[src/rtl/uart_rx_fifo.sv]
// UART receiver: 2-FF synchroniser, false-start rejection, parity/framing/break flags,
// feeding a first-word-fall-through frame FIFO with valid/ready drain and sticky overrun.
module uart_rx_fifo #(
   parameter int CLK_HZ       = 10_000_000,
   parameter int BIT_RATE     = 115200,
   parameter int PAYLOAD_BITS = 8,
   parameter int STOP_BITS    = 1,
   parameter int PARITY_EN    = 0,
   parameter int PARITY_ODD   = 0,
   parameter int FIFO_DEPTH   = 4
) (
   input  logic                          clk,
   input  logic                          resetn,
   input  logic                          uart_rxd,
   output logic                          rx_valid,
   input  logic                          rx_ready,
   output logic [PAYLOAD_BITS-1:0]       rx_data,
   output logic                          rx_parity_err,
   output logic                          rx_frame_err,
   output logic                          rx_break,
   output logic                          rx_overrun,
   input  logic                          overrun_clr,
   output logic [$clog2(FIFO_DEPTH):0]   fifo_level
);
   localparam int CPB = CLK_HZ / BIT_RATE;
   localparam int MID = CPB / 2;
   localparam int CW  = $clog2(CPB);
   localparam int AW  = $clog2(FIFO_DEPTH);
   localparam int EW  = PAYLOAD_BITS + 3;

   typedef enum logic [2:0] {IDLE, START, DATA, PARITY, STOP, BRKWAIT} state_t;

   state_t                  state;
   logic [1:0]              sync;
   logic                    prev;
   logic [CW-1:0]           cnt;
   logic [3:0]              bit_cnt;
   logic [PAYLOAD_BITS-1:0] shift;
   logic                    par_bit;
   logic                    stop_cnt;
   logic                    ferr_acc;

   logic                    rxs;
   logic                    bit_tick;
   logic                    push;
   logic                    frame_err;
   logic                    parity_err;
   logic                    brk;
   logic [EW-1:0]           push_ent;

   assign rxs        = sync[1];
   assign bit_tick   = (cnt == CW'(CPB - 1));
   assign push       = (state == STOP) && bit_tick && (stop_cnt == 1'(STOP_BITS - 1));
   assign frame_err  = ferr_acc | ~rxs;
   assign parity_err = (PARITY_EN != 0) && ((^shift ^ par_bit) != 1'(PARITY_ODD));
   // A break is an all-zero frame whose stop bit also read low.
   assign brk        = frame_err && (shift == '0) && ((PARITY_EN == 0) || !par_bit);
   assign push_ent   = {brk, frame_err, parity_err, shift};

   always_ff @(posedge clk) begin
      if (!resetn) begin
         sync     <= 2'b11;
         prev     <= 1'b1;
         state    <= IDLE;
         cnt      <= '0;
         bit_cnt  <= '0;
         shift    <= '0;
         par_bit  <= 1'b0;
         stop_cnt <= 1'b0;
         ferr_acc <= 1'b0;
      end else begin
         sync <= {sync[0], uart_rxd};
         prev <= rxs;
         cnt  <= bit_tick ? '0 : cnt + CW'(1);
         case (state)
            IDLE: begin
               if (prev && !rxs) begin
                  state <= START;
                  cnt   <= '0;
               end
            end
            START: begin
               if (cnt == CW'(MID)) begin
                  cnt     <= '0;
                  bit_cnt <= '0;
                  state   <= rxs ? IDLE : DATA;
               end
            end
            DATA: begin
               if (bit_tick) begin
                  shift   <= {rxs, shift[PAYLOAD_BITS-1:1]};
                  bit_cnt <= bit_cnt + 4'd1;
                  if (bit_cnt == 4'(PAYLOAD_BITS - 1)) begin
                     state    <= (PARITY_EN != 0) ? PARITY : STOP;
                     stop_cnt <= 1'b0;
                     ferr_acc <= 1'b0;
                  end
               end
            end
            PARITY: begin
               if (bit_tick) begin
                  par_bit  <= rxs;
                  state    <= STOP;
                  stop_cnt <= 1'b0;
                  ferr_acc <= 1'b0;
               end
            end
            STOP: begin
               if (bit_tick) begin
                  ferr_acc <= frame_err;
                  stop_cnt <= stop_cnt + 1'b1;
                  if (push) state <= brk ? BRKWAIT : IDLE;
               end
            end
            BRKWAIT: begin
               if (rxs) begin
                  state <= IDLE;
                  cnt   <= '0;
               end
            end
            default: state <= IDLE;
         endcase
      end
   end

   logic [EW-1:0] mem [FIFO_DEPTH];
   logic [AW-1:0] wptr;
   logic [AW-1:0] rptr;
   logic          full;
   logic          pop;
   logic          wr;
   logic [EW-1:0] head;

   assign rx_valid = (fifo_level != '0);
   assign full     = (fifo_level == (AW+1)'(FIFO_DEPTH));
   assign pop      = rx_valid && rx_ready;
   // A pop in the same cycle frees the slot, so a push into a full FIFO still lands.
   assign wr       = push && (!full || pop);

   always_ff @(posedge clk) begin
      if (resetn && wr) mem[wptr] <= push_ent;
   end

   always_ff @(posedge clk) begin
      if (!resetn) begin
         wptr       <= '0;
         rptr       <= '0;
         fifo_level <= '0;
         rx_overrun <= 1'b0;
      end else begin
         if (wr)  wptr <= wptr + AW'(1);
         if (pop) rptr <= rptr + AW'(1);
         if (wr && !pop)      fifo_level <= fifo_level + (AW+1)'(1);
         else if (pop && !wr) fifo_level <= fifo_level - (AW+1)'(1);
         if (push && full && !pop) rx_overrun <= 1'b1;
         else if (overrun_clr)     rx_overrun <= 1'b0;
      end
   end

   assign head = rx_valid ? mem[rptr] : '0;
   assign {rx_break, rx_frame_err, rx_parity_err, rx_data} = head;
endmodule

[config.mk]
export PLATFORM = ihp-sg13g2
export DESIGN_NAME = uart_rx_fifo
export DESIGN_NICKNAME = d
export VERILOG_FILES = /design/src/rtl/uart_rx_fifo.sv
export SDC_FILE = /design/constraint.sdc
export NUM_CORES = 1
export LEC_CHECK = 0
export ABC_CLOCK_PERIOD_IN_PS = 2540
export BUFFER_PORTS_ARGS = -buffer_cell sg13g2_buf_2
export CAP_MARGIN = 0
export CORE_MARGIN = 20
export CORE_UTILIZATION = 35
export DETAILED_ROUTE_END_ITERATION = 8
export PLACE_DENSITY = 0.52
export SETUP_SLACK_MARGIN = 0.3
export SLEW_MARGIN = 20
export SYNTH_ARGS = -nofsm -noshare
export SYNTH_HDL_FRONTEND = slang
export SYNTH_SLANG_ARGS = --single-unit
[constraint.sdc]
create_clock -name clk -period 2.54 [get_ports clk]
set_input_delay 0.127 -clock clk [delete_from_list [all_inputs] [get_ports clk]]
set_output_delay 0.127 -clock clk [all_outputs]
set_load 0.005 [all_outputs]
* Yosys cells after proc, flatten, opt, wreduce, memory -nomap -nowiden
Memory sizes are Yosys's and may differ from the RTL's. A register that Yosys moved wholly into a read port is not among the register bits.
Index checks and enable logic that the tools add are counted.
** Operators by class
- Add/sub/neg operators :: 7
- Equality and inequality tests :: 17
- Muxes and demuxes :: 35
- Bitwise logic cells :: 3
- Reductions and logical operators :: 27
** Operators by type and width (number)
- 3-bit two-way mux :: 11
- 7-bit two-way mux :: 4
- 7-bit case mux with 3 select lines :: 1
- 3-bit case mux with 6 select lines :: 1
- 2-bit != test, second input constant :: 8
- 1-bit logical AND :: 11
- 11-bit two-way mux :: 1
- 3-bit == test, second input constant :: 3
- 1-bit two-way mux :: 9
- 8-bit logical NOT :: 1
- 4-bit two-way mux :: 2
- 4-bit case mux with 2 select lines :: 1
- 8-bit AND reduction :: 1
- 7-bit by 1-bit adder with 7-bit output, second input constant :: 1
- 7-bit by 6-bit == test with 1-bit output, second input constant :: 1
- 7-bit == test, second input constant :: 1
- 3-bit by 2-bit == test with 1-bit output, second input constant :: 2
- 2-bit two-way mux :: 3
- 1-bit case mux with 3 select lines :: 2
- 2-bit nonzero test :: 3
- 3-bit nonzero test :: 2
- 5-bit AND reduction :: 1
- 2-bit by 1-bit adder with 2-bit output, second input constant :: 2
- 4-bit by 1-bit adder with 4-bit output, second input constant :: 1
- other kinds (12) :: 16
** Word-level totals
- Bits in registers :: 35
- Bits in writable memories :: 40
- Bits of input ports :: 5
- Output and inout bits :: 16
- Logic and storage cells :: 102
- Memories kept :: 1
** Memory list
- mem :: words 4, bits a word 10, rd ports 1, clocked after Yosys merged registers in 1, write ports 1, RTL line 126 : logic [EW-1:0] mem [FIFO_DEPTH];

* Depth between registers and ports, before layout
Gate-level depths: netlist (run 1).
- Word-level depth :: 8
- Depth in mapped cells :: 7
- Mapped depth without buffers :: 5

* Worst setup path before layout (run 1)
OpenSTA, ideal clock, no wires.
- Path kind :: register -> register
- From :: register cnt[4]
- To :: memory mem[0][8] (netlist name)
- Library setup time :: 122 ps
- Arrival :: 1174 ps
- Required time :: 2418 ps
- Slack :: 1244 ps
- Cell stages (with the launch flop) :: 7
- Path buffers :: 1
- Clock period less this slack :: 1296 ps
- Cells stage by stage :: dfrbpq_1 -> nand2_2 -> nor4_2 -> nand3b_1 -> nor4_2 -> buf_4 -> mux2_1
** Between the ends
- Word-level cells in the longest chain between the ends :: 7
** RTL lines
- from (decl) :: RTL line 36 : logic [CW-1:0] cnt;
- from (signal assigned) :: RTL line 74 : cnt <= bit_tick ? '0 : cnt + CW'(1);
- 7-bit == test :: RTL line 52 : assign bit_tick = (cnt == CW'(CPB - 1));
- 1-bit logical AND (2 in a row) :: RTL line 53 : assign push = (state == STOP) && bit_tick && (stop_cnt == 1'(STOP_BITS - 1));
- 1-bit logical AND :: RTL line 138 : assign wr = push && (!full || pop);
- 1-bit logical AND :: RTL line 141 : if (resetn && wr) mem[wptr] <= push_ent;
- 1-bit two-way mux :: RTL line 141
- 1-bit two-way mux (implied by the code) :: RTL line 141
- to (decl) :: RTL line 126
No other way between the ends.

* Final worst setup path (run 1)
- From :: register cnt[4]
- To :: memory mem[0][5] (netlist name)
Same word-level chain as after synthesis.

==> out/metrics.yaml, run 1 <==
status: "complete, but fails checks"
violations: "max-fanout violations"
insertion_delay_ns: 0.30
tap_cells: 0
grt_pass1_wl_um: 18300
path_clk_slew_ns: 0.03
die_area_sq_mm: 0.0328
min_period_ns: 1.76
maxCapViolCount: 0
synth_seq_area_share_pct: 54.1
rsz0062_at_grt: "no"
tightest_slew_ns: 0.439
drive_above_1_share_pct: 9.34
dr.first_iter.drc_count: 122
fmax_mhz: 567
yosysMostFrequentCell: "dfrbpq_1"
dieHeight_um: 181
row_count: 36
ys_ff_latch: 77
critPathArrivalTime_ns: 1.93
area_growth_pct: 21.7
gp_congestion: 0.494
root_buffer: "buf_8"
p_per_area_mw_per_mm2: 365
synth_top_cell_by_area: "dfrbpq_1"
p_int_mw: 2.63
syn_area_per_cell_sq_um: 19.9
fin_crit_sh_pct: 69.4
grt_pass1_vias: 2925
drtPass1Iterations: 4
drv_fanout: 1
relSlewSlack_pct: 82.5
finalSetupViolations: 0
grtUsageTotal_pct: 4.87
cts_setup_buffers: 0
yosysTopAreaCellShare_pct: 54.1
cts.sinks: 77
cts_tree: "built"
ant_nets: 0
seqPwrFrac_pct: 53.6
clk_path_buf_depth: 2
wl_metal3_um: 4730
synth_common_cells: "dfrbpq_1 (77), mux2_1 (41), nor2_1 (29)"
multi_input_area_sq_mm: 0.00296
cp.required_ns: 2.71
synthDistinctLibCells: 33
cts_buffers: 17
route.detailed.drc: 0
metal4WireLength_um: 38
p_comb_share_pct: 3.2
vdd_drop_max_mv: 2.89
synthCells: 351
final_area_sq_mm: 0.00849
fillers: 1121
crit_path_start_kind: "flop"
wl_per_cell_um: 23.4
core_sq_mm: 0.0191
drv_slew: 0
detail_route.vias_per_cell: 5.66
drt_wl_total_um: 11000
antenna_found_initial: 0
post_cts_resized: 0
place_area_sq_mm: 0.00770
fin_skew_ns: 0.0253
worstSetupPathType: "reg2reg"
die_w_um: 181
grt_overflow: 0
hpwlAfterDp_um: 8210
start_util_pct: 36.4
wl_metal2_um: 6250
swShare_pct: 15.0
synth_ff_type: "dfrbpq_1"
hold_viol_final: 0
register_area_sq_mm: 0.00377
worstSetupEndpointType: "flop"
tns_ns: 0
synth_area_sq_mm: 0.00697
switchingPower_mw: 0.466
leakage_nw: 711
crit_fanout: 8
synth_area_leaders: "dfrbpq_1 (54%), mux2_1 (11%), mux4_1 (5.5%)"
pwr-share-clk_pct: 43.2
nets: 475
num_vias: 2666
cts_max_level: 4
holdCritPathClass: "in2reg"
io_buffers: 19
hold_buffers: 1
ios: 21
diodes: 0
synth_warnings: 1
grt_max_degree: 17
==> power groups by stage <==
| stage | clock network [mW] | registers (mW) | logic, mW |
|---|---|---|---|
| 2_1_floorplan | 0 | 1.67 | 0.0804 |
| 4_1_cts | 1.37 | 1.66 | 0.0985 |
| 6_report | 1.34 | 1.66 | 0.0993 |
| 5_1_grt | 1.42 | 1.66 | 0.114 |
| 3_5_place_dp | 0 | 1.68 | 0.0970 |
| 3_3_place_gp | 0 | 1.68 | 0.0964 |
==> routing by layer <==
layer   part of all wire [%]  global-route usage, %  up-vias
Metal3                    43                   7.73       18
Metal4                  0.34                      0        0
Metal1                     -                      -     1468
Metal5                     0                      0        -
Metal2                    57                   12.3     1180
==> stage by stage <==
step	utilization (%)	setup slack, ns	power (mW)	hold WS [ns]	instances
2_1_floorplan	-	1.24	1.75	0.224	427
4_1_cts	44.3	0.756	3.13	0.0359	471
5_1_grt	44.3	0.558	3.20	0.0210	471
3_3_place_gp	40.3	0.833	1.77	0.256	450
3_5_place_dp	40.3	0.768	1.78	0.266	450
6_report	44.3	0.776	3.10	0.0512	471
==> layout make-up <==
| class | instances | share of cell area [%] |
|---|---|---|
| flip-flops and latches | 77 | 44.5 |
| multi-input cells | 241 | 34.9 |
| clock buffers | 17 | 8.83 |
| tie cells | 78 | 6.67 |
| repair buffers | 41 | 4.04 |
| inverters | 14 | 0.898 |
| clock inverters | 3 | 0.192 |
==> cells by family (layout without fill, tap and decap cells) <==
family                    after synthesis  in the layout  share of synthesized area [%]
and+or+nand+nor                       139            139                           18.5
DFF                                    77             77                           54.1
muxes                                  51             51                           16.1
AOI/OAI and AO/OA                      40             40                           5.57
buffers and inverters                  31             75                           3.20
xor gates and xnor gates               11             11                           2.29
other                                   2             78                          0.208
==> worst paths after layout <==
check               from  slack [ns]  cells past startpoint    endpoint
max               cnt[4]        0.78                      7   mem[0][5]
min          overrun_clr        0.05                      4  rx_overrun
max reg2reg       cnt[4]        0.78                      7   mem[0][5]
min reg2reg      sync[0]        0.27                      1     sync[1]
==> flip-flops by register name, summed over array words and instances (netlist names), named ones only <==
name,cells
mem,40
cnt,7
rptr,2
stop_cnt,1
prev,1
fifo_level,3
bit_cnt,4
sync,2
wptr,2
ferr_acc,1
state,3
rx_overrun,1
shift,8
==> worst max-delay path, stage by stage, from the launching register on <==
cell and delay, ns:
dfrbpq_1 0.22, nand2_2 0.11, nor4_2 0.14, buf_1 0.20, nand3b_1 0.21, nor4_2 0.29, buf_1 0.26, mux2_1 0.20
==> cell usage in the layout (no fill, tap or decap), drive strengths merged <==
cell / instances
dfrbpq: 77
tiehi: 77
buf: 57
mux2: 41
nor2: 29
nand2: 22
nand2b: 20
inv: 17
a21oi: 16
o21ai: 15
nor2b: 14
nand4: 11
mux4: 10
nor4: 10
nor3: 9
xnor2: 7
and2: 6
nand3: 6
a22oi: 5
nand3b: 4
or4: 4
xor2: 4
or2: 3
a21o: 3
and3: 1
a221oi: 1
tielo: 1
dlygate4sd3: 1
Power figures use the tool's default switching activity.
==> inputs of run 2 (changes only) <==
--- a/config.mk
+++ b/config.mk
@@ -5,7 +5,7 @@
 export SDC_FILE = /design/constraint.sdc
 export NUM_CORES = 1
 export LEC_CHECK = 0
-export ABC_CLOCK_PERIOD_IN_PS = 2540
+export ABC_CLOCK_PERIOD_IN_PS = 1650
 export BUFFER_PORTS_ARGS = -buffer_cell sg13g2_buf_2
 export CAP_MARGIN = 0
 export CORE_MARGIN = 20
==> constraint.sdc (replaced) <==
create_clock -name clk -period 1.65 [get_ports clk]
set_input_delay 0.0825 -clock clk [delete_from_list [all_inputs] [get_ports clk]]
set_output_delay 0.0825 -clock clk [all_outputs]
set_load 0.005 [all_outputs]
==> out/metrics.yaml, run 2 (synthesized netlist as in run 1, its figures left out) <==
num_vias: 2804  # +5.2%
clk_path_buf_depth: 2  # unchanged
die_area_sq_mm: 0.0328  # unchanged
r2r-end: "mem[0][4]"
cts_tree: "built"
cpMaxStageDelayCell: "dfrbpq_2"
path_common_cell: "nor4_2"
io_buffers: 19  # unchanged
hold_viol_final: 0  # unchanged
rr_startpoint: "cnt[3]"
critPathArrivalTime_ns: 1.49  # -0.44 ns
reg_top3: "mem (40), shift (8), cnt (7)"
route.detailed.drc: 0  # unchanged
cts.sinks: 77  # unchanged
largest_reg_flops: 40  # unchanged
nets: 512  # +7.8%
row_count: 36  # unchanged
grt_pass1_wl_um: 18700  # +2.0%
drv_fanout: 1  # unchanged
antenna_found_initial: 0  # unchanged
detail_route.vias_per_cell: 5.52  # -2.5%
path_clk_slew_ns: 0.03  # about the same
rsz0062_at_grt: "yes"
reg2reg_depth: 7  # unchanged
r2r_setup_slack_ns: 0.34  # -0.44 ns
diodes: 0  # unchanged
vdd_drop_max_mv: 5.56  # +92%
wl_per_cell_um: 22.4  # -4.1%
root_buffer: "buf_8"
hold_path_startpoint: "rx_ready"
register_area_sq_mm: 0.00378  # +0.29%
crit_chain: "nand2b_2 -> nor4_2 -> nand3b_1 -> buf_1 -> nor4_2 -> buf_8 -> mux2_1"
maxCapViolCount: 0  # unchanged
cts_max_level: 4  # unchanged
crit_fanout: 8  # unchanged
holdPathStages: 3  # -1
status: "complete, but fails checks"
grt_overflow: 0  # unchanged
cp.required_ns: 1.82  # -0.89 ns
final_common_cell: "tiehi"
power_mw: 4.81  # +55%
grt_max_degree: 17  # unchanged
fin_skew_ns: 0.00564  # -0.0197 ns
drtPass1Iterations: 4  # unchanged
path_buf_inv: 2  # unchanged
drv_slew: 0  # unchanged
dr.first_iter.drc_count: 84  # -31%
p_per_area_mw_per_mm2: 540  # +48%
core_sq_mm: 0.0191  # unchanged
critical-path-max-stage-delay_ns: 0.18  # -0.11 ns
cp_top_family: "simple AND/OR/NAND/NOR gates"
fmax_mhz: 762  # +34%
worstSetupPathType: "reg2reg"
multi_input_area_sq_mm: 0.00300  # +1.4%
ios: 21  # unchanged
regMostFlops: "mem"
holdCritPathClass: "in2reg"
hold_end: "fifo_level[1]"
leakage_nw: 689  # -3.1%
cts_buffers: 17  # unchanged
hpwlAfterDp_um: 8400  # +2.4%
min_period_ns: 1.31  # -0.451 ns
start_util_pct: 36.4  # unchanged
worstSetupEndpointType: "flop"
crit_path_start_kind: "flop"
fillers: 1112  # -0.80%
violations: "max-fanout violations"
gp_congestion: 0.491  # -0.51%
grtUsageTotal_pct: 4.94  # +0.062 points
layout_common_cells: "tiehi (77), dfrbpq_1 (71), buf_1 (43)"
drive_above_1_share_pct: 13.8  # +4.4 points
finalSetupViolations: 0  # unchanged
tightest_slew_ns: 0.302  # -0.137 ns
die_w_um: 181  # unchanged
drt_wl_total_um: 11400  # +3.4%
ant_nets: 0  # unchanged
tap_cells: 0  # unchanged
area_growth_pct: 27.8
pre_cts_ws_ns: 0.155  # -0.613 ns
grt_pass1_vias: 2998  # +2.5%
dieHeight_um: 181  # unchanged
fin_crit_sh_pct: 79.6  # +10 points
insertion_delay_ns: 0.29  # about the same
tns_ns: 0  # unchanged
setup_slack_ns: 0.337  # -0.439 ns
relSlewSlack_pct: 88.0  # +5.5 points
-- run 2: worst max path at each step --
stage	startpoint	end	depth (start not counted)
after CTS	state[0]	mem[1][1]	6
after detailed placement	cnt[3]	mem[0][4]	6
after floorplan	cnt[4]	mem[0][8]	6
after global routing	cnt[3]	mem[0][5]	7
final	cnt[3]	mem[0][4]	7
after global placement	cnt[3]	mem[0][5]	6
-- run 2: layout make-up --
type,instances,area share (%)
flip-flops and latches,77,42.4
multi-input cells,241,33.7
clock buffers,17,8.41
repair buffers,78,8.04
tie cells,78,6.35
inverters,14,0.855
clock inverters,3,0.183
-- run 2: stage by stage --
stage / hold WS [ns] / cells / util (%) / cell area [sq um]
3_3_place_gp: 0.250 / 456 / 40.6 / 7770
3_5_place_dp: 0.247 / 456 / 40.6 / 7770
4_1_cts: 0.00778 / 487 / 45.2 / 8650
5_1_grt: 0.0525 / 508 / 46.6 / 8910
6_report: 0.0514 / 508 / 46.6 / 8910
2_1_floorplan: 0.179 / 427 / - / 7520
-- run 2: metal layers --
layer / track usage (%) / vias to the layer above / part of all wire [%] / wire length, um
Metal1: - / 1541 / - / -
Metal2: 12.3 / 1227 / 54 / 6210
Metal3: 7.93 / 34 / 44 / 5040
Metal4: 0 / 2 / 1.3 / 144
Metal5: 0 / - / 0.044 / 5
-- run 2: repair_timing --
action	4_1_cts	5_1_grt
hold buffers	1	1
hold endpoints to repair	1	1
gates resized for setup	9	21
pin swaps	5	13
setup buffers	10	20
endpoints found under the setup margin	43	62
-- run 2: power by group --
group / switching [mW] / total, mW / internal [mW]
logic: 0.107 / 0.168 / 0.0604
registers: 0.0130 / 2.56 / 2.55
clock network: 0.624 / 2.08 / 1.45
-- run 2: tightest hold or removal path, stage by stage --
cell and delay [ns]:
buf_2 0.09, nand4_1 0.06, a221oi_1 0.07
